==> src/rtl/dh_key_sequencer.sv <==
// dh_key_sequencer
//
// Purpose:
//   Operand-entry and job controller for a small Diffie-Hellman demo.
//   Decoded PS/2 set-2 scancodes enter the modulus p, base g and the two
//   secrets a and b. One shared modular-exponentiation engine then computes
//   A_pub = g^a mod p, B_pub = g^b mod p and the shared key K = B_pub^a mod p
//   (plus K2 = A_pub^b mod p when verification is built).
//
// Build option:
//   KEY_VERIFY_EN - when defined, the EXP_KB job and the K2 register are
//                   built. key_match then reports K == K2, and a mismatch
//                   gives a one-cycle err pulse on entry to SHOW. When it is
//                   undefined, EXP_KA goes straight to SHOW and key_match is 1.
//
// Ports:
//   CLK, RST_N            clock (rising edge), synchronous active-low reset
//   key_valid, key_code   one-cycle strobe plus raw scancode byte
//   mx_start              one-cycle engine start pulse
//   mx_base/exp/mod       engine operands, held from start until done
//   mx_done, mx_result    engine completion pulse and its result
//   disp_val              value shown on the display
//   state_code            current state encoding
//   key_match             both parties' keys agree (valid in SHOW)
//   err                   high while in ERR (and the mismatch pulse)

module dh_key_sequencer #(
  parameter int W       = 4,
  parameter int TIMEOUT = 255
) (
  input  logic         CLK,
  input  logic         RST_N,
  input  logic         key_valid,
  input  logic [7:0]   key_code,
  output logic         mx_start,
  output logic [W-1:0] mx_base,
  output logic [W-1:0] mx_exp,
  output logic [W-1:0] mx_mod,
  input  logic         mx_done,
  input  logic [W-1:0] mx_result,
  output logic [W-1:0] disp_val,
  output logic [3:0]   state_code,
  output logic         key_match,
  output logic         err
);

  typedef enum logic [3:0] {
    S_IDLE   = 4'h0,
    S_GET_P  = 4'h1,
    S_GET_G  = 4'h2,
    S_GET_A  = 4'h3,
    S_GET_B  = 4'h4,
    S_EXP_A  = 4'h5,
    S_EXP_B  = 4'h6,
    S_EXP_KA = 4'h7,
    S_EXP_KB = 4'h8,
    S_SHOW   = 4'h9,
    S_ERR    = 4'hF
  } state_t;

  localparam logic [7:0] CODE_BREAK = 8'hF0;
  localparam logic [7:0] CODE_A     = 8'h1C;
  localparam logic [7:0] CODE_B     = 8'h32;
  localparam logic [7:0] CODE_C     = 8'h21;
  localparam logic [7:0] CODE_E     = 8'h24;

  // Scancodes for digits 0..9, indexed by digit value.
  localparam logic [7:0] DIGIT_CODE [10] = '{
    8'h45, 8'h16, 8'h1E, 8'h26, 8'h25, 8'h2E, 8'h36, 8'h3D, 8'h3E, 8'h46
  };

  // Last watchdog count before the timeout edge: ERR lands exactly
  // TIMEOUT cycles after the cycle in which mx_start was high.
  localparam logic [7:0] WDOG_LAST = 8'(TIMEOUT - 1);

  state_t       state_q, state_d;
  logic [W-1:0] p_q, p_d, g_q, g_d, a_q, a_d, b_q, b_d;
  logic [W-1:0] apub_q, apub_d, bpub_q, bpub_d, k_q, k_d;
`ifdef KEY_VERIFY_EN
  logic [W-1:0] k2_q, k2_d;
`endif
  logic         brk_q, brk_d;
  logic [7:0]   wdog_q, wdog_d;
  logic [1:0]   sel_q, sel_d;
  logic         mx_start_q, mx_start_d;
  logic [W-1:0] mx_base_q, mx_base_d, mx_exp_q, mx_exp_d, mx_mod_q, mx_mod_d;
  logic [W-1:0] disp_val_q, disp_val_d;
  logic         key_match_q, key_match_d;
  logic         err_q, err_d;

  // Scancode decode
  logic [9:0]   dig_hit;
  logic [W-1:0] dig_val;
  logic         key_ev, key_dig, key_a, key_b, key_c, key_e;
  logic         match_new;
  logic         bad_operands;

  for (genvar gi = 0; gi < 10; gi++) begin : g_digit_dec
    assign dig_hit[gi] = (key_code == DIGIT_CODE[gi]);
  end

  always_comb begin
    dig_val = '0;
    for (int i = 1; i < 10; i++) begin
      if (dig_hit[i]) dig_val = W'(i);
    end
  end

  // A byte following F0 is the release half of a make/break pair and is
  // swallowed, so only fresh make codes become key events.
  assign key_ev  = key_valid && !brk_q && (key_code != CODE_BREAK);
  // Digit 0 never reaches a register: every operand must be non-zero.
  assign key_dig = key_ev && (|dig_hit[9:1]);
  assign key_a   = key_ev && (key_code == CODE_A);
  assign key_b   = key_ev && (key_code == CODE_B);
  assign key_c   = key_ev && (key_code == CODE_C);
  assign key_e   = key_ev && (key_code == CODE_E);

  assign bad_operands = (p_q < W'(2)) || (g_q >= p_q) ||
                        (g_q == '0) || (a_q == '0) || (b_q == '0);

  always_comb begin
    state_d    = state_q;
    p_d        = p_q;
    g_d        = g_q;
    a_d        = a_q;
    b_d        = b_q;
    apub_d     = apub_q;
    bpub_d     = bpub_q;
    k_d        = k_q;
`ifdef KEY_VERIFY_EN
    k2_d       = k2_q;
`endif
    brk_d      = brk_q;
    wdog_d     = wdog_q;
    sel_d      = sel_q;
    mx_start_d = 1'b0;
    mx_base_d  = mx_base_q;
    mx_exp_d   = mx_exp_q;
    mx_mod_d   = mx_mod_q;
    match_new  = 1'b1;

    if (key_valid) brk_d = brk_q ? 1'b0 : (key_code == CODE_BREAK);

    case (state_q)
      S_IDLE: begin
        if (key_b) state_d = S_GET_P;
      end
      S_GET_P: begin
        if (key_dig) p_d = dig_val;
        if (key_a) state_d = S_GET_G;
        if (key_e) state_d = S_IDLE;
      end
      S_GET_G: begin
        if (key_dig) g_d = dig_val;
        if (key_a) state_d = S_GET_A;
        if (key_e) state_d = S_IDLE;
      end
      S_GET_A: begin
        if (key_dig) a_d = dig_val;
        if (key_a) state_d = S_GET_B;
        if (key_e) state_d = S_IDLE;
      end
      S_GET_B: begin
        if (key_dig) b_d = dig_val;
        if (key_e) state_d = S_IDLE;
        if (key_c) begin
          if (bad_operands) begin
            state_d = S_ERR;
          end else begin
            state_d    = S_EXP_A;
            mx_start_d = 1'b1;
            mx_base_d  = g_q;
            mx_exp_d   = a_q;
            mx_mod_d   = p_q;
            wdog_d     = '0;
          end
        end
      end
      // In the EXP states done takes priority over an expiring watchdog.
      S_EXP_A: begin
        if (mx_done) begin
          apub_d     = mx_result;
          state_d    = S_EXP_B;
          mx_start_d = 1'b1;
          mx_base_d  = g_q;
          mx_exp_d   = b_q;
          wdog_d     = '0;
        end else if (wdog_q == WDOG_LAST) begin
          state_d = S_ERR;
          wdog_d  = '0;
        end else begin
          wdog_d = wdog_q + 8'd1;
        end
      end
      S_EXP_B: begin
        if (mx_done) begin
          bpub_d     = mx_result;
          state_d    = S_EXP_KA;
          mx_start_d = 1'b1;
          mx_base_d  = mx_result;
          mx_exp_d   = a_q;
          wdog_d     = '0;
        end else if (wdog_q == WDOG_LAST) begin
          state_d = S_ERR;
          wdog_d  = '0;
        end else begin
          wdog_d = wdog_q + 8'd1;
        end
      end
      S_EXP_KA: begin
        if (mx_done) begin
          k_d = mx_result;
`ifdef KEY_VERIFY_EN
          state_d    = S_EXP_KB;
          mx_start_d = 1'b1;
          mx_base_d  = apub_q;
          mx_exp_d   = b_q;
          wdog_d     = '0;
`else
          state_d = S_SHOW;
          sel_d   = 2'd0;
`endif
        end else if (wdog_q == WDOG_LAST) begin
          state_d = S_ERR;
          wdog_d  = '0;
        end else begin
          wdog_d = wdog_q + 8'd1;
        end
      end
`ifdef KEY_VERIFY_EN
      S_EXP_KB: begin
        if (mx_done) begin
          k2_d      = mx_result;
          state_d   = S_SHOW;
          sel_d     = 2'd0;
          match_new = (k_q == mx_result);
        end else if (wdog_q == WDOG_LAST) begin
          state_d = S_ERR;
          wdog_d  = '0;
        end else begin
          wdog_d = wdog_q + 8'd1;
        end
      end
`endif
      S_SHOW: begin
        // Display cycles K -> A_pub -> B_pub -> K.
        if (key_a) sel_d = (sel_q == 2'd2) ? 2'd0 : sel_q + 2'd1;
        if (key_e) state_d = S_IDLE;
      end
      S_ERR: begin
        if (key_e) state_d = S_IDLE;
      end
      default: state_d = S_IDLE;
    endcase

    // Registered outputs are derived from the next-state values so they
    // line up with state_code on the same edge.
    case (state_d)
      S_GET_P: disp_val_d = p_d;
      S_GET_G: disp_val_d = g_d;
      S_GET_A: disp_val_d = a_d;
      S_GET_B: disp_val_d = b_d;
      S_SHOW: begin
        case (sel_d)
          2'd1:    disp_val_d = apub_d;
          2'd2:    disp_val_d = bpub_d;
          default: disp_val_d = k_d;
        endcase
      end
      default: disp_val_d = '0;
    endcase

    key_match_d = 1'b0;
    if (state_d == S_SHOW) begin
`ifdef KEY_VERIFY_EN
      key_match_d = (state_q == S_SHOW) ? (k_q == k2_q) : match_new;
`else
      key_match_d = (state_q == S_SHOW) ? 1'b1 : match_new;
`endif
    end

    err_d = (state_d == S_ERR) ||
            ((state_q != S_SHOW) && (state_d == S_SHOW) && !match_new);
  end

  always_ff @(posedge CLK) begin
    if (!RST_N) begin
      state_q     <= S_IDLE;
      p_q         <= '0;
      g_q         <= '0;
      a_q         <= '0;
      b_q         <= '0;
      apub_q      <= '0;
      bpub_q      <= '0;
      k_q         <= '0;
`ifdef KEY_VERIFY_EN
      k2_q        <= '0;
`endif
      brk_q       <= 1'b0;
      wdog_q      <= '0;
      sel_q       <= '0;
      mx_start_q  <= 1'b0;
      mx_base_q   <= '0;
      mx_exp_q    <= '0;
      mx_mod_q    <= '0;
      disp_val_q  <= '0;
      key_match_q <= 1'b0;
      err_q       <= 1'b0;
    end else begin
      state_q     <= state_d;
      p_q         <= p_d;
      g_q         <= g_d;
      a_q         <= a_d;
      b_q         <= b_d;
      apub_q      <= apub_d;
      bpub_q      <= bpub_d;
      k_q         <= k_d;
`ifdef KEY_VERIFY_EN
      k2_q        <= k2_d;
`endif
      brk_q       <= brk_d;
      wdog_q      <= wdog_d;
      sel_q       <= sel_d;
      mx_start_q  <= mx_start_d;
      mx_base_q   <= mx_base_d;
      mx_exp_q    <= mx_exp_d;
      mx_mod_q    <= mx_mod_d;
      disp_val_q  <= disp_val_d;
      key_match_q <= key_match_d;
      err_q       <= err_d;
    end
  end

  assign mx_start   = mx_start_q;
  assign mx_base    = mx_base_q;
  assign mx_exp     = mx_exp_q;
  assign mx_mod     = mx_mod_q;
  assign disp_val   = disp_val_q;
  assign state_code = state_q;
  assign key_match  = key_match_q;
  assign err        = err_q;

endmodule

==> config.mk <==
export PLATFORM = ihp-sg13g2
export DESIGN_NAME = dh_key_sequencer
export DESIGN_NICKNAME = d
export VERILOG_FILES = /design/src/rtl/dh_key_sequencer.sv
export SDC_FILE = /design/constraint.sdc
export NUM_CORES = 1
export LEC_CHECK = 0
export ABC_AREA = 1
export CORE_ASPECT_RATIO = 0.75
export CORE_MARGIN = 20
export CORE_UTILIZATION = 50
export DETAILED_ROUTE_END_ITERATION = 10
export DONT_BUFFER_PORTS = 1
export PLACE_DENSITY_LB_ADDON = 0.25
export RECOVER_POWER = 100
export SLEW_MARGIN = 20
export SYNTH_ARGS = -nofsm -noshare
export SYNTH_HDL_FRONTEND = slang
export SYNTH_SLANG_ARGS = --single-unit
export TNS_END_PERCENT = 100
==> constraint.sdc <==
create_clock -name CLK -period 2.7 [get_ports CLK]
set_input_delay 0.54 -clock CLK [delete_from_list [all_inputs] [get_ports CLK]]
set_output_delay 0.54 -clock CLK [all_outputs]
set_load 0.02 [all_outputs]
==> ihp-sg13g2_excerpts/config.mk <==
# Some lines of ihp-sg13g2/config.mk
# A value set with ?= is a default, which the design's own settings replace.
export DONT_USE_CELLS += \
sg13g2_lgcp_1 \
sg13g2_sighold \
sg13g2_slgcp_1 \
sg13g2_dfrbp_2
export IO_PLACER_V ?= Metal2
export IO_PLACER_H ?= Metal3
export CORE_MARGIN ?= 17.5
export PLACE_DENSITY ?= 0.65
export MIN_ROUTING_LAYER    ?= Metal2
export MAX_ROUTING_LAYER    ?= Metal5
==> ihp-sg13g2_excerpts/tech.lef <==
# Some lines of ihp-sg13g2/lef/sg13g2_tech.lef
LAYER Metal2
  TYPE ROUTING ;
  DIRECTION VERTICAL ;
  PITCH 0.48 ;
  WIDTH 0.20 ;
END Metal2
LAYER Metal3
  TYPE ROUTING ;
  DIRECTION HORIZONTAL ;
  PITCH 0.42 ;
  WIDTH 0.20 ;
END Metal3
LAYER Metal4
  TYPE ROUTING ;
  DIRECTION VERTICAL ;
  PITCH 0.48 ;
  WIDTH 0.20 ;
END Metal4
LAYER Metal5
  TYPE ROUTING ;
  DIRECTION HORIZONTAL ;
  PITCH 0.42 ;
  WIDTH 0.20 ;
END Metal5
# Some lines of ihp-sg13g2/lef/sg13g2_stdcell.lef
SITE CoreSite
  CLASS CORE ;
  SIZE 0.48 BY 3.78 ;
END CoreSite
==> ihp-sg13g2_excerpts/setRC.tcl <==
# Some lines of ihp-sg13g2/setRC.tcl
# kohm/um and pF/um, for estimates until the routed wires are extracted.
set_layer_rc -layer Metal2 -resistance 2.53519E-03 -capacitance 1.69121E-04
set_layer_rc -layer Metal3 -resistance 1.54329E-03 -capacitance 1.82832E-04
set_layer_rc -layer Metal4 -resistance 6.31424E-04 -capacitance 1.66454E-04
set_layer_rc -layer Metal5 -resistance 6.84051E-04 -capacitance 8.57431E-05
set_wire_rc -signal -resistance 2.07259E-03 -capacitance 1.73072E-04
set_wire_rc -clock -resistance 2.48603E-03 -capacitance 1.44812E-04
==> ihp-sg13g2_excerpts/cells.lib <==
/* Parts of the Liberty data used for synthesis and timing (excerpt, values as in the source). It
   holds, for a selection of cell families, the type with the most total area after synthesis of run
   1. Some cells of the worst setup path after synthesis of run 1 are included. Delay tables are
   given for some arcs of that path. The other tables are samples, cut to their first index points.
   Everything else is left out. */
/* ihp-sg13g2/lib/sg13g2_stdcell_typ_1p20V_25C.lib */
library (sg13g2_stdcell_typ_1p20V_25C) {
  delay_model : table_lookup;
  capacitive_load_unit (1,pf);
  leakage_power_unit : "1pW";
  time_unit : "1ns";
  voltage_unit : "1V";
  nom_temperature : 25;
  nom_voltage : 1.2;
  operating_conditions (sg13g2_stdcell_typ_1p20V_25C) {
    process : 1;
    temperature : 25;
    voltage : 1.2;
  }
  lu_table_template (TIMING_DELAY_7x7ds1) {
    variable_1 : input_net_transition;
    variable_2 : total_output_net_capacitance;
  }
  power_lut_template (passive_POWER_7x1ds1) {
    variable_1 : input_transition_time;
  }
  cell (sg13g2_a21oi_1) {
    area : 9.072;
    cell_leakage_power : 114.477;
    pin (Y) {
      direction : "output";
      function : "!((A1*A2)+B1)";
      max_capacitance : 0.3;
    }
    pin (A1) {
      direction : "input";
      capacitance : 0.00301392;
    }
    pin (A2) {
      direction : "input";
      capacitance : 0.00304949;
    }
    pin (B1) {
      direction : "input";
      capacitance : 0.00287829;
    }
  }
  cell (sg13g2_dfrbpq_1) {
    area : 48.9888;
    cell_leakage_power : 510.516;
    pin (Q) {
      direction : "output";
      function : "IQ";
      max_capacitance : 0.3;
    }
    pin (CLK) {
      direction : "input";
      capacitance : 0.00276968;
      internal_power () {
        rise_power (passive_POWER_7x1ds1) {
          index_1 ("0.0186, 0.0966, 0.174");
          values ( \
            "0.0110468, 0.0106605, 0.0106869" \
          );
        }
      }
    }
    pin (D) {
      direction : "input";
      capacitance : 0.00141962;
    }
    pin (RESET_B) {
      direction : "input";
      capacitance : 0.00508666;
    }
    ff (IQ,IQN) {
      clear : "RESET_B'";
      clocked_on : "CLK";
      next_state : "D";
    }
  }
  cell (sg13g2_inv_1) {
    area : 5.4432;
    cell_leakage_power : 63.0032;
    pin (Y) {
      direction : "output";
      function : "!(A)";
      max_capacitance : 0.3;
    }
    pin (A) {
      direction : "input";
      capacitance : 0.00286745;
    }
  }
  cell (sg13g2_nand2_1) {
    area : 7.2576;
    cell_leakage_power : 81.2456;
    pin (Y) {
      direction : "output";
      function : "!(A*B)";
      max_capacitance : 0.3;
    }
    pin (A) {
      direction : "input";
      capacitance : 0.00288593;
    }
    pin (B) {
      direction : "input";
      capacitance : 0.00297812;
    }
  }
  cell (sg13g2_nand2_2) {
    area : 10.8864;
    pin (Y) {
      direction : "output";
      function : "!(A*B)";
      max_capacitance : 0.6;
      timing () {
        related_pin : "A";
        timing_sense : negative_unate;
        timing_type : combinational;
        cell_fall (TIMING_DELAY_7x7ds1) {
          index_1 ("0.0186, 0.0966, 0.174, 0.3294, 0.6408, 1.263, 2.5074");
          index_2 ("0.001, 0.0468, 0.078, 0.1296, 0.216, 0.36, 0.6");
          values ( \
            "0.027759, 0.128487, 0.194985, 0.3049, 0.488909, 0.795165, 1.30555", \
            "0.0486642, 0.169885, 0.237191, 0.347275, 0.531201, 0.837848, 1.34838", \
            "0.0604594, 0.205843, 0.277278, 0.388975, 0.572965, 0.879277, 1.39052", \
            "0.0763355, 0.262417, 0.345925, 0.467489, 0.655471, 0.962134, 1.4726", \
            "0.099341, 0.346731, 0.452737, 0.598365, 0.809961, 1.12933, 1.64114", \
            "0.131764, 0.467953, 0.607116, 0.796369, 1.05556, 1.42464, 1.97195", \
            "0.178595, 0.631576, 0.82412, 1.07624, 1.41814, 1.88283, 2.53313" \
          );
        }
      }
    }
    pin (A) {
      direction : "input";
      capacitance : 0.00559162;
    }
    pin (B) {
      direction : "input";
      capacitance : 0.00571313;
    }
  }
  cell (sg13g2_nor2_1) {
    area : 7.2576;
    cell_leakage_power : 82.9235;
    pin (Y) {
      direction : "output";
      function : "!(A+B)";
      max_capacitance : 0.3;
    }
    pin (A) {
      direction : "input";
      capacitance : 0.00304068;
    }
    pin (B) {
      direction : "input";
      capacitance : 0.00291906;
    }
  }
  cell (sg13g2_nor2_2) {
    area : 10.8864;
    pin (Y) {
      direction : "output";
      function : "!(A+B)";
      max_capacitance : 0.3;
      timing () {
        related_pin : "A";
        timing_sense : negative_unate;
        timing_type : combinational;
        cell_rise (TIMING_DELAY_7x7ds1) {
          index_1 ("0.0186, 0.0966, 0.174, 0.3294, 0.6408, 1.263, 2.5074");
          index_2 ("0.001, 0.0234, 0.039, 0.0648, 0.108, 0.18, 0.3");
          values ( \
            "0.0393946, 0.106203, 0.15156, 0.226241, 0.351065, 0.55913, 0.905332", \
            "0.0627281, 0.136898, 0.183051, 0.258155, 0.383367, 0.591488, 0.938075", \
            "0.0745904, 0.16073, 0.209575, 0.286174, 0.411712, 0.620061, 0.966714", \
            "0.0886413, 0.198483, 0.254663, 0.338018, 0.468399, 0.678387, 1.02547", \
            "0.103554, 0.253653, 0.325128, 0.424193, 0.570256, 0.792368, 1.14477", \
            "0.12346, 0.326083, 0.422011, 0.551189, 0.728166, 0.984079, 1.36435", \
            "0.151259, 0.4223, 0.551574, 0.725507, 0.961217, 1.27751, 1.72753" \
          );
        }
      }
    }
    pin (A) {
      direction : "input";
      capacitance : 0.00580332;
    }
    pin (B) {
      direction : "input";
      capacitance : 0.00560432;
    }
  }
}
# ---- After elaboration in Yosys (flattened, before gate mapping)
# Index checks and enable logic that the tools add are counted.
dict set report classes {
  add_sub_neg 2
  order_cmp 2
  n_eq_ne 39
  mux 66
  n_bitwise 1
  n_reduce_logical 24
}
# op count
set op_table {}
lappend op_table {{4-bit 2-to-1 mux} 42}
lappend op_table {{8-bit by 6-bit == test with 1-bit output, second input constant} 9}
lappend op_table {{8-bit 2-to-1 mux} 5}
lappend op_table {{4-bit one-hot mux with 9 select lines} 1}
lappend op_table {{8-bit by 5-bit == test with 1-bit output, second input constant} 3}
lappend op_table {{4-bit one-hot mux with 3 select lines} 2}
lappend op_table {{8-bit one-hot mux with 3 select lines} 1}
lappend op_table {{4-bit by 3-bit == test with 1-bit output, second input constant} 5}
lappend op_table {{4-bit one-hot mux with 5 select lines} 1}
lappend op_table {{4-bit by 2-bit == test with 1-bit output, second input constant} 4}
lappend op_table {{4-bit == test, second input constant} 4}
lappend op_table {{8-bit == test, second input constant} 2}
lappend op_table {{4-bit logical NOT} 4}
lappend op_table {{2-bit 2-to-1 mux} 5}
lappend op_table {{2-bit != test, second input constant} 5}
lappend op_table {{9-bit OR reduction} 1}
lappend op_table {{8-bit by 1-bit adder with 8-bit output, second input constant} 1}
lappend op_table {{4-bit by 1-bit == test with 1-bit output, second input constant} 2}
lappend op_table {{8-bit by 7-bit == test with 1-bit output, second input constant} 1}
lappend op_table {{8-bit != test, second input constant} 1}
lappend op_table {{4-bit one-hot mux with 2 select lines} 1}
lappend op_table {{1-bit logical AND} 7}
lappend op_table {{1-bit 2-to-1 mux} 6}
lappend op_table {{3-bit nonzero test} 2}
lappend op_table {{14 further kinds} 19}
dict set report totals {
  regBits 62
  out_inout_bits 23
}

# ---- Depth between registers and ports, before layout
# Gate-level depths: netlist of run 1.
dict set report depth {
  word_depth 13
  depth_mapped 19
}

# ---- Worst setup path after synthesis of run 1
# No wires, ideal clock.
dict set report synth_path {
  path_kind {input to register}
  startpoint {in key_code[7]}
  endpoint {reg disp_val_q[2] (netlist: disp_val[2])}
  setup_ps 118
  t_arrival_ps 1624
  required_ps 2582
  slack_ps 958
  cell_stages 13
  cell_sequence {nor2_2 nand2_2 nor2b_2 nand4_1 buf_4 nand3_1 nor2_2 nor2b_2 nand3_1 nor2_2 nand2_2 a21oi_2 nor2b_2}
}
dict set report synth_between {
  elab_chain_len 10
}
# element line
set synth_rtl {}
lappend synth_rtl {{start, declared} 34} ;# input logic [7:0] key_code,
lappend synth_rtl {{8-bit by 6-bit == test with 1-bit output} 99} ;# assign dig_hit[gi] = (key_code == DIGIT_CODE[gi]);
lappend synth_rtl {{4-bit 2-to-1 mux (6 in series)} 105} ;# if (dig_hit[i]) dig_val = W'(i);
lappend synth_rtl {{4-bit 2-to-1 mux (on tied branches)} -}
lappend synth_rtl {{4-bit 2-to-1 mux} 145} ;# case (state_q)
lappend synth_rtl {{4-bit one-hot mux with 5 select lines (*)} 259} ;# case (state_d)
lappend synth_rtl {{end signal, assigned} 329} ;# disp_val_q <= disp_val_d;
lappend synth_rtl {{end, declared} 87} ;# logic [W-1:0] disp_val_q, disp_val_d;
# Every way passes the cells marked *; elsewhere a longest branch is shown, timed or not.
# A chain may end at the register's enable or synchronous reset.

# ---- Worst setup path in the final report of run 1
dict set report layout_path {
  startpoint {reg state_q[0] (netlist: state_code[0])}
  endpoint {reg disp_val_q[2] (netlist: disp_val[2])}
}
dict set report layout_between {
  elab_chain_len 5
}
# element line
set layout_rtl {}
lappend layout_rtl {{start, declared} 76} ;# state_t state_q, state_d;
lappend layout_rtl {{start signal, assigned} 311} ;# state_q <= state_d;
lappend layout_rtl {{4-bit == test, or another cell as far along} 145}
lappend layout_rtl {{2-bit OR reduction (no source line), or another cell as far along} -}
lappend layout_rtl {{4-bit one-hot mux with 9 select lines, or another cell as far along} 145}
lappend layout_rtl {{4-bit == test, or another cell as far along} 259}
lappend layout_rtl {{4-bit one-hot mux with 5 select lines (*)} 259}
# Marked as above.

# ---- Use of the excerpt's cells after synthesis of run 1
# lib_cell count area_um2
set synth_cells_by_type {}
lappend synth_cells_by_type {dfrbpq_1 62 3037.3}
lappend synth_cells_by_type {nand2_1 104 754.8}
lappend synth_cells_by_type {nor2_1 83 602.4}
lappend synth_cells_by_type {inv_1 74 402.8}
lappend synth_cells_by_type {a21oi_1 42 381.0}
lappend synth_cells_by_type {nand2_2 17 185.1}
lappend synth_cells_by_type {nor2_2 15 163.3}
lappend synth_cells_by_type {{other types (21)} 160 1592.5}
lappend synth_cells_by_type {total 557 7119.2}

# ---- Slew, load and delay along the worst setup path after synthesis of run 1
# No wires, ideal clock.
dict set report synth_path_start {
  path_kind {input to register}
  port_arrival_ns 0.5400
}
# lib_cell arc edges input_transition_ns load_cap_pF arc_delay_ns
set synth_path_arcs {}
lappend synth_path_arcs {nor2_2 {A -> Y} {fall -> rise} 0.0000 0.0241 0.1009}
lappend synth_path_arcs {nand2_2 {B -> Y} {rise -> fall} 0.1146 0.0113 0.0869}
lappend synth_path_arcs {nor2b_2 {A -> Y} {fall -> rise} 0.0552 0.0124 0.0762}
lappend synth_path_arcs {nand4_1 {B -> Y} {rise -> fall} 0.0744 0.0036 0.1105}
lappend synth_path_arcs {buf_4 {A -> X} {fall -> fall} 0.0827 0.0232 0.1088}
lappend synth_path_arcs {nand3_1 {B -> Y} {fall -> rise} 0.0345 0.0058 0.0493}
lappend synth_path_arcs {nor2_2 {B -> Y} {rise -> fall} 0.0485 0.0055 0.0342}
lappend synth_path_arcs {nor2b_2 {A -> Y} {fall -> rise} 0.0260 0.0089 0.0565}
lappend synth_path_arcs {nand3_1 {A -> Y} {rise -> fall} 0.0556 0.0080 0.1003}
lappend synth_path_arcs {nor2_2 {B -> Y} {fall -> rise} 0.0943 0.0174 0.1103}
lappend synth_path_arcs {nand2_2 {A -> Y} {rise -> fall} 0.0978 0.0059 0.0618}
lappend synth_path_arcs {a21oi_2 {A1 -> Y} {fall -> rise} 0.0474 0.0109 0.0818}
lappend synth_path_arcs {nor2b_2 {B_N -> Y} {rise -> rise} 0.0732 0.0014 0.1064}
dict set report synth_capture {
  t_arrival_ns 1.6237
  required_ns 2.5819
  slack_ns 0.9582
}

==> results.toml, run 1 <==
[sta]
fanout_violations = 1
fin_crit_sh = 0.807
max_freq_ghz = 0.459
fin_worst_skew_ps = 3.62
worstMarginPinSlew_ps = 421
grt_setup_unrepaired = "no"
post-route-min-period_ps = 2180
hold_viol_final = 0
drv_slew = 0
timing.setup.tns_ps = 0
finalSetupViolCount = 0
max-slew-margin-rel = 0.832

[die]
initial_utilization = 0.528
die_h_um = 143
die_area_sq_um = 25500
rows = 26
nWellTaps = 0
fp.dieW_um = 178
pin_count = 39
core-area_sq_um = 13500

[synthesis]
yosysWarnings = 1
syn_avg_cell_area_sq_um = 12.8
syn_inst = 557
syn-cell-area_sq_um = 7120
ys_seq_elements = 62
synth_top_area_cell = "dfrbpq_1"
yosysTopAreaCellShare = 0.427
yosys-top-cells-area = "dfrbpq_1 43%, nand2_1 11%, nor2_1 8.5%"
synth_cell_types = 28
ys_seq_area_frac = 0.427

[finish]
syn2layout_area_growth_pct = 9.30
nets = 645
stdcell_count = 629
antennaDiodeCount = 0
drive_gt1_frac = 0.0731
layout_commonest_cell = "nand2_1"
mostFrequentLayoutCells = "112 x nand2_1, 89 x nor2_1, 80 x inv_1, 62 x dfrbpq_1, 62 x tiehi"

[global_route]
overflow = 0
grt_max_degree = 24
track_usage = 0.0774
antenna_found_initial = 0
grt_pass1_wl_mm = 22.3
grt_pass1_vias = 3594

[job]
cap_viol_max_count = 0

[pwr]
ir_drop_mv = 5.56
leakage_nw = 380
p_per_area_nw_per_um2 = 256

[placement]
gp_routability_congestion = 0.483
hpwl_mm = 11.3
dp.cells = 610
port_buffers = 0

[routing]
metal3_length_mm = 6.13
post_drt_via_cell_ratio = 5.84
wl_per_cell_um = 22.4
drc = 0
drt-initial-drc-count = 292
top_layer_used = "Metal4"
dr_wl_metal4_um = 616
dr.pass1.iters = 4
num_vias = 3673
metal2_length_mm = 7.36
antenna_left = 0
finalWirelength_mm = 14.1

[setup_path]
slowest_delay_ps = 330
required_ps = 2910
crit_arrival_ps = 2390
crit_chain = "inv_1 > nor2_1 > inv_1 > nor2_1 > buf_1 > nand2_1 > a21oi_1 > a21oi_1 > nor2b_1 > nand2_1 > nor2b_1 > inv_1 > a21oi_1 > nor2_1 > nor2b_2"
worstSetupStartpointType = "flop"
cp_max_fo = 8
critPathKind = "flop to flop"
crit_slowest_cell = "dfrbpq_1"
endpoint_kind = "flop"

[clock_network]
cts_max_path_buffers = 2
clk_latency_ps = 330
hold_buffers = 0
path_clk_slew_ps = 30
numCtsBuffers = 17
cts_max_level = 4
cts_setup_buffers = 0
cts_tree = "built"
clock-sinks = 62
cts_resized = 0
cts_root_buffer = "buf_4"

[worst_hold_path]
hp-class = "input port to flop"

[outcome]
violations = "max-fanout violations"
status = "finished, violations left"
Yosys cell counts:
cell and instances:
nand3_1 32, nand3b_1 2, nor2_2 15, nand4_1 8
nor2_1 83, a22oi_1 14, and3_1 4, o21ai_1 25
nor3_1 18, inv_1 74, nor2b_1 10, and2_1 6
buf_2 5, dfrbpq_1 62, nor2b_2 9, buf_8 1
nand2_1 104, tiehi 1, nor4_1 1, a21oi_1 42
nand2b_1 2, buf_4 2, nand2_2 17, buf_1 8
nor3_2 4, a21oi_2 2, xnor2_1 1, inv_2 5
sequential cells by signal, summed over array words and instances, names as in the netlist:
name / cells
mx_start: 1
apub_q: 4
key_match: 1
sel_q: 2
state_code: 4
disp_val: 4
err: 1
b_q: 4
p_q: 4
wdog_q: 8
bpub_q: 4
mx_mod: 4
brk_q: 1
k_q: 4
mx_exp: 4
mx_base: 4
g_q: 4
a_q: 4
power by group:
part	switching [W]	total, W	internal, W
logic	0.0000304	0.0000378	0.00000734
registers	0.0000000407	0.00124	0.00124
clock network	0.000264	0.000712	0.000448
worst paths after layout:
path         slack [ps]                endpoint  cells past startpoint                startpoint
max                 520  disp_val[2]$_SDFF_PN0_                     15  state_code[0]$_SDFF_PN0_
min                 300  mx_mod[0]$_SDFFE_PN0P_                      2                     RST_N
max reg2reg         520  disp_val[2]$_SDFF_PN0_                     15  state_code[0]$_SDFF_PN0_
min reg2reg         310  wdog_q[3]$_SDFFE_PN0P_                      2    wdog_q[3]$_SDFFE_PN0P_
stage by stage:
| step | utilization | hold slack, ps | total power, W | worst slack (ps) | area (sq um) |
|---|---|---|---|---|---|
| final | 0.577 | 302 | 0.00199 | 521 | 7780 |
| after global routing | 0.577 | 285 | 0.00205 | 341 | 7780 |
| after detailed placement | 0.553 | 301 | 0.00129 | 510 | 7460 |
| after global placement | 0.553 | 293 | 0.00129 | 621 | 7460 |
| after CTS | 0.583 | 294 | 0.00201 | 786 | 7870 |
| after floorplan | - | 281 | 0.00129 | 958 | 7560 |
critical path, delay by kind of cell (launching register included):
family                 cells  cell delay, ps
AND/OR/NAND/NOR            8             930
buffers and inverters      4             560
flip-flops                 1             330
AO/OA/AOI/OAI              3             230
cell families after synthesis:
kind of cell,after synthesis,share of synthesized area
XOR/XNOR,1,0.00204
AO/OA/AOI/OAI,83,0.111
flip-flops,62,0.427
other,1,0.00102
AND/OR/NAND/NOR,315,0.376
buffers and inverters,95,0.0836
layout make-up:
cell class              count  area, sq um
repair buffers              8         58.1
inverters                  79          432
multi-input cells         399         3400
flip-flops and latches     62         3040
fillers                   786         5710
clock inverters             2         10.9
clock buffers              17          392
tie cells                  62          450
metal layers:
layer   global-route usage  up-vias
Metal4            0.000734        0
Metal5                   0        -
Metal1                   -     1905
Metal2               0.201     1654
Metal3               0.118      114
Power figures use the tool's default switching activity.
==> run 2: changes to the inputs <==
==> constraint.sdc (replaced) <==
create_clock -name CLK -period 2.2 [get_ports CLK]
set_input_delay 0.44 -clock CLK [delete_from_list [all_inputs] [get_ports CLK]]
set_output_delay 0.44 -clock CLK [all_outputs]
set_load 0.02 [all_outputs]
==> run 2 against run 1 <==
  * The flow still finishes with violations (max-fanout violations)
  * Utilization grew 0.32 points
  * Worst setup slack worse by 220 ps
  * Critical path depth is 1 lower
  * Hold slack worse by 100 ps
  * Power rose by 23%
  * Register-to-register slack worse by 220 ps
  * Via count is 2.5% lower
  * Sequential share of layout area fell by 0.22 points
==> results.toml, run 2 (synthesized netlist as in run 1, its figures left out) <==
[die]
initial_utilization = 0.528
fp.dieW_um = 178
rows = 26
die_h_um = 143
die_area_sq_um = 25500
pin_count = 39
nWellTaps = 0
core-area_sq_um = 13500

[routing]
antenna_left = 0
wl_per_cell_um = 21.9
dr.pass1.iters = 4
drt-initial-drc-count = 182
post_drt_via_cell_ratio = 5.67
drc = 0
num_vias = 3583
finalWirelength_mm = 13.8

[setup_path]
worstSetupStartpointType = "flop"
crit_chain = "inv_1 > nand2_2 > inv_1 > nand3_1 > nor2_1 > nor2_1 > nand2_1 > nor2_1 > nor2b_1 > inv_1 > nor3_1 > nand2_2 > a21oi_2 > nor2b_2"
critical-path-top-delay-family = "simple AND/OR/NAND/NOR gates"
slowest_delay_ps = 320
critPathKind = "flop to flop"
required_ps = 2410
cp_max_fo = 7
endpoint_kind = "flop"
crit_arrival_ps = 2110
path_buf_inv = 3
crit_slowest_cell = "nor3_1"

[pwr]
p_per_area_nw_per_um2 = 313
p_sw_w = 0.000362
leakage_nw = 376
p_int_w = 0.00208
combinationalPowerShare = 0.019
p_clk_frac = 0.358
p_seq_frac = 0.623
ir_drop_mv = 2.86
sw_frac_of_total = 0.148

[clock_network]
cts_root_buffer = "buf_4"
cts_resized = 0
clock-sinks = 62
cts_max_path_buffers = 2
clk_latency_ps = 330
cts_setup_buffers = 0
cts_tree = "built"
numCtsBuffers = 17
hold_buffers = 0
path_clk_slew_ps = 40
cts_max_level = 4

[worst_hold_path]
hp-class = "input port to flop"

[sta]
max-slew-margin-rel = 0.850
max_freq_ghz = 0.528
fin_crit_sh = 0.862
fanout_violations = 1
timing.setup.tns_ps = 0
worstMarginPinSlew_ps = 377
fin_worst_skew_ps = 7.38
grt_setup_unrepaired = "no"
finalSetupViolCount = 0
hold_viol_final = 0
drv_slew = 0
post-route-min-period_ps = 1900

[job]
cap_viol_max_count = 0

[finish]
final_util = 0.580
mostFrequentLayoutCells = "108 x nand2_1, 88 x nor2_1, 78 x inv_1, 62 x dfrbpq_1, 62 x tiehi"
drive_gt1_frac = 0.0839
largest_register_ffs = 8
nets = 648
antennaDiodeCount = 0
layout_commonest_cell = "nand2_1"
regMostFlops = "wdog_q"
syn2layout_area_growth_pct = 9.91

[global_route]
grt_pass1_vias = 3688
grt_max_degree = 24
track_usage = 0.0775
antenna_found_initial = 0
overflow = 0
grt_pass1_wl_mm = 22.5

[placement]
gp_routability_congestion = 0.493
hpwl_mm = 11.2
port_buffers = 0

[outcome]
status = "finished, violations left"
violations = "max-fanout violations"
[run 2: cell count changes in the layout (fill, tap and decap cells not counted)]
cell / previous run / this run
buf_1: 8 / 11
inv_1: 80 / 78
inv_2: 1 / 3
nand2_1: 112 / 108
nand2_2: 9 / 13
nor2_1: 89 / 88
nor2_2: 9 / 10
[run 2: routing by layer]
layer,track usage,part of all wire,wire [um],vias to the layer above
Metal1,-,-,-,1912
Metal2,0.190,0.52,7250,1597
Metal3,0.127,0.44,6160,74
Metal4,0.00128,0.032,438,0
Metal5,0,0,0,-
[run 2: through the flow]
stage	total power, W	worst slack, ps	cell area (sq um)	std cells	hold WS [ps]
2_1_floorplan	0.00158	558	7560	618	281
3_3_place_gp	0.00158	307	7490	613	293
3_5_place_dp	0.00158	249	7490	613	297
4_1_cts	0.00247	383	7890	632	189
5_1_grt	0.00252	113	7830	632	173
6_report	0.00245	304	7830	632	197
[run 2: power groups by stage]
stage / clock network, W / registers, W / logic [W]
finish: 0.000875 / 0.00152 / 0.0000460
global route: 0.000941 / 0.00152 / 0.0000529
CTS: 0.000897 / 0.00152 / 0.0000444
detailed placement: 0 / 0.00154 / 0.0000443
global placement: 0 / 0.00154 / 0.0000437
floorplan: 0 / 0.00154 / 0.0000415
[run 2: cell type report]
cell class	instances	area [sq um]
clock buffer	17	392
clock inverter	2	10.9
fill	789	5670
inverter	79	435
multi-input combinational	399	3420
sequential	62	3040
tie	62	450
timing repair buffer	11	79.8
[run 2: worst paths after layout]
| check | start | end | slack, ps | depth (start not counted) |
|---|---|---|---|---|
| worst max-delay path | state_code[3]$_SDFF_PN0_ | disp_val[1]$_SDFF_PN0_ | 300 | 14 |
| worst min-delay path | RST_N | mx_exp[2]$_SDFFE_PN0P_ | 200 | 2 |
| worst max register to register | state_code[3]$_SDFF_PN0_ | disp_val[1]$_SDFF_PN0_ | 300 | 14 |
| worst min register to register | wdog_q[5]$_SDFFE_PN0P_ | wdog_q[5]$_SDFFE_PN0P_ | 300 | 2 |
==> run 3: changes to the inputs <==
--- a/config.mk
+++ b/config.mk
@@ -11,7 +11,7 @@
 export CORE_UTILIZATION = 50
 export DETAILED_ROUTE_END_ITERATION = 10
 export DONT_BUFFER_PORTS = 1
-export PLACE_DENSITY_LB_ADDON = 0.25
+export PLACE_DENSITY = 0.79
 export RECOVER_POWER = 100
 export SLEW_MARGIN = 20
 export SYNTH_ARGS = -nofsm -noshare
==> run 3 against run 2 <==
  * The run still ends with max-fanout violations unresolved
  * Sequential power about the same
  * Non-clock buffer count unchanged
  * Via count increased by 0.70%
  * First-iteration DRC count increased by 12%
  * Fmax decreased by 4.0%
  * Clock power decreased by 0.5%
  * Register-to-register slack got worse by 80 ps
  * Largest power group unchanged
==> results.toml, run 3 (synthesized netlist as in run 1, its figures left out) <==
[clock_network]
cts_setup_buffers = 0
hold_buffers = 0
path_clk_slew_ps = 30
cts_root_buffer = "buf_4"
clock-sinks = 62
clk_latency_ps = 330
cts_tree = "built"
numCtsBuffers = 17
cts_max_path_buffers = 2
cts_max_level = 4
cts_resized = 0

[pwr]
p_clk_frac = 0.357
p_sw_w = 0.000357
p_seq_frac = 0.625
combinationalPowerShare = 0.019
p_int_w = 0.00208
sw_frac_of_total = 0.146
p_per_area_nw_per_um2 = 312
leakage_nw = 378
ir_drop_mv = 4.00

[sta]
post-route-min-period_ps = 1980
max_freq_ghz = 0.506
finalSetupViolCount = 0
drv_slew = 0
hold_viol_final = 0
max-slew-margin-rel = 0.838
timing.setup.tns_ps = 0
fin_worst_skew_ps = 11.0
fin_crit_sh = 0.898
fanout_violations = 1
worstMarginPinSlew_ps = 407
grt_setup_unrepaired = "no"

[setup_path]
critical-path-top-delay-family = "simple AND/OR/NAND/NOR gates"
slowest_delay_ps = 260
crit_chain = "buf_1 > nand2_2 > nor2_2 > nand2_1 > o21ai_1 > a21oi_1 > nor2b_1 > nand2_1 > nor2b_2 > nor2_1 > a21oi_2 > nor2b_2"
crit_arrival_ps = 2180
cp_max_fo = 7
required_ps = 2400
endpoint_kind = "flop"
path_buf_inv = 1
worstSetupStartpointType = "flop"
crit_slowest_cell = "dfrbpq_1"
critPathKind = "flop to flop"

[placement]
hpwl_mm = 11.3
dpl_cell_area_sq_um = 7490
gp_routability_congestion = 0.509
port_buffers = 0
dp.cells = 613

[die]
fp.dieW_um = 178
die_h_um = 143
pin_count = 39
core-area_sq_um = 13500
initial_utilization = 0.528
rows = 26
die_area_sq_um = 25500
nWellTaps = 0

[finish]
largest_register_ffs = 8
drive_gt1_frac = 0.0823
final_area_sq_um = 7830
layout_commonest_cell = "nand2_1"
stdcell_count = 632
antennaDiodeCount = 0
syn2layout_area_growth_pct = 9.94
nets = 648
mostFrequentLayoutCells = "113 x nand2_1, 88 x nor2_1, 77 x inv_1, 62 x dfrbpq_1, 62 x tiehi"
regMostFlops = "wdog_q"

[global_route]
grt_max_degree = 24
overflow = 0
track_usage = 0.0787
antenna_found_initial = 0
grt_pass1_wl_mm = 22.7
grt_pass1_vias = 3664

[worst_hold_path]
hp-class = "input port to flop"

[routing]
antenna_left = 0
finalWirelength_mm = 14.0
num_vias = 3608
dr.pass1.iters = 4
drt-initial-drc-count = 204
post_drt_via_cell_ratio = 5.71
metal2_length_mm = 7.42
metal3_length_mm = 5.98
dr_wl_metal4_um = 608
drc = 0
wl_per_cell_um = 22.2

[job]
cap_viol_max_count = 0

[outcome]
status = "finished, violations left"
violations = "max-fanout violations"
==> run 3: cell types whose count changed in the layout (fill, tap and decap cells not counted) <==
cell     delta
inv_2       +1
nor3_1      -2
nand2_1     +5
nor3_2      +2
nand2_2     -5
inv_1       -1
nor2b_2     +1
nor2b_1     -1
==> run 3: worst paths after layout <==
| kind | start | to | slack [ps] | cells after the start |
|---|---|---|---|---|
| hold reg to reg | wdog_q[5]$_SDFFE_PN0P_ | wdog_q[5]$_SDFFE_PN0P_ | 310 | 2 |
| setup reg to reg | state_code[0]$_SDFF_PN0_ | disp_val[0]$_SDFF_PN0_ | 220 | 12 |
| setup / recovery | state_code[0]$_SDFF_PN0_ | disp_val[0]$_SDFF_PN0_ | 220 | 12 |
| hold / removal | RST_N | state_code[1]$_SDFF_PN0_ | 200 | 1 |
==> run 3: final cells by class <==
class	count	area (sq um)
clock buffer	17	392
clock inverter	2	10.9
fill	777	5660
inverter	79	437
multi-input combinational	399	3420
sequential	62	3040
tie	62	450
timing repair buffer	11	79.8
==> run 3: power groups by stage <==
stage	registers (W)	logic (W)	clock network, W
final	0.00152	0.0000452	0.000871
after global placement	0.00154	0.0000436	0
after detailed placement	0.00154	0.0000443	0
after global routing	0.00152	0.0000528	0.000944
after CTS	0.00152	0.0000444	0.000895
after floorplan	0.00154	0.0000415	0
==> run 3: per-layer routing <==
layer / global-route usage / part of all wire
Metal5: 0 / 0
Metal4: 0.00202 / 0.043
Metal3: 0.121 / 0.43
Metal2: 0.202 / 0.53
==> run 3: stage by stage <==
| stage | hold slack [ps] | worst slack (ps) | utilization | power [W] |
|---|---|---|---|---|
| 2_1_floorplan | 281 | 558 | - | 0.00158 |
| 3_3_place_gp | 293 | 205 | 0.555 | 0.00158 |
| 3_5_place_dp | 305 | 140 | 0.555 | 0.00158 |
| 4_1_cts | 183 | 330 | 0.585 | 0.00246 |
| 5_1_grt | 172 | 61.0 | 0.580 | 0.00252 |
| 6_report | 202 | 225 | 0.580 | 0.00244 |
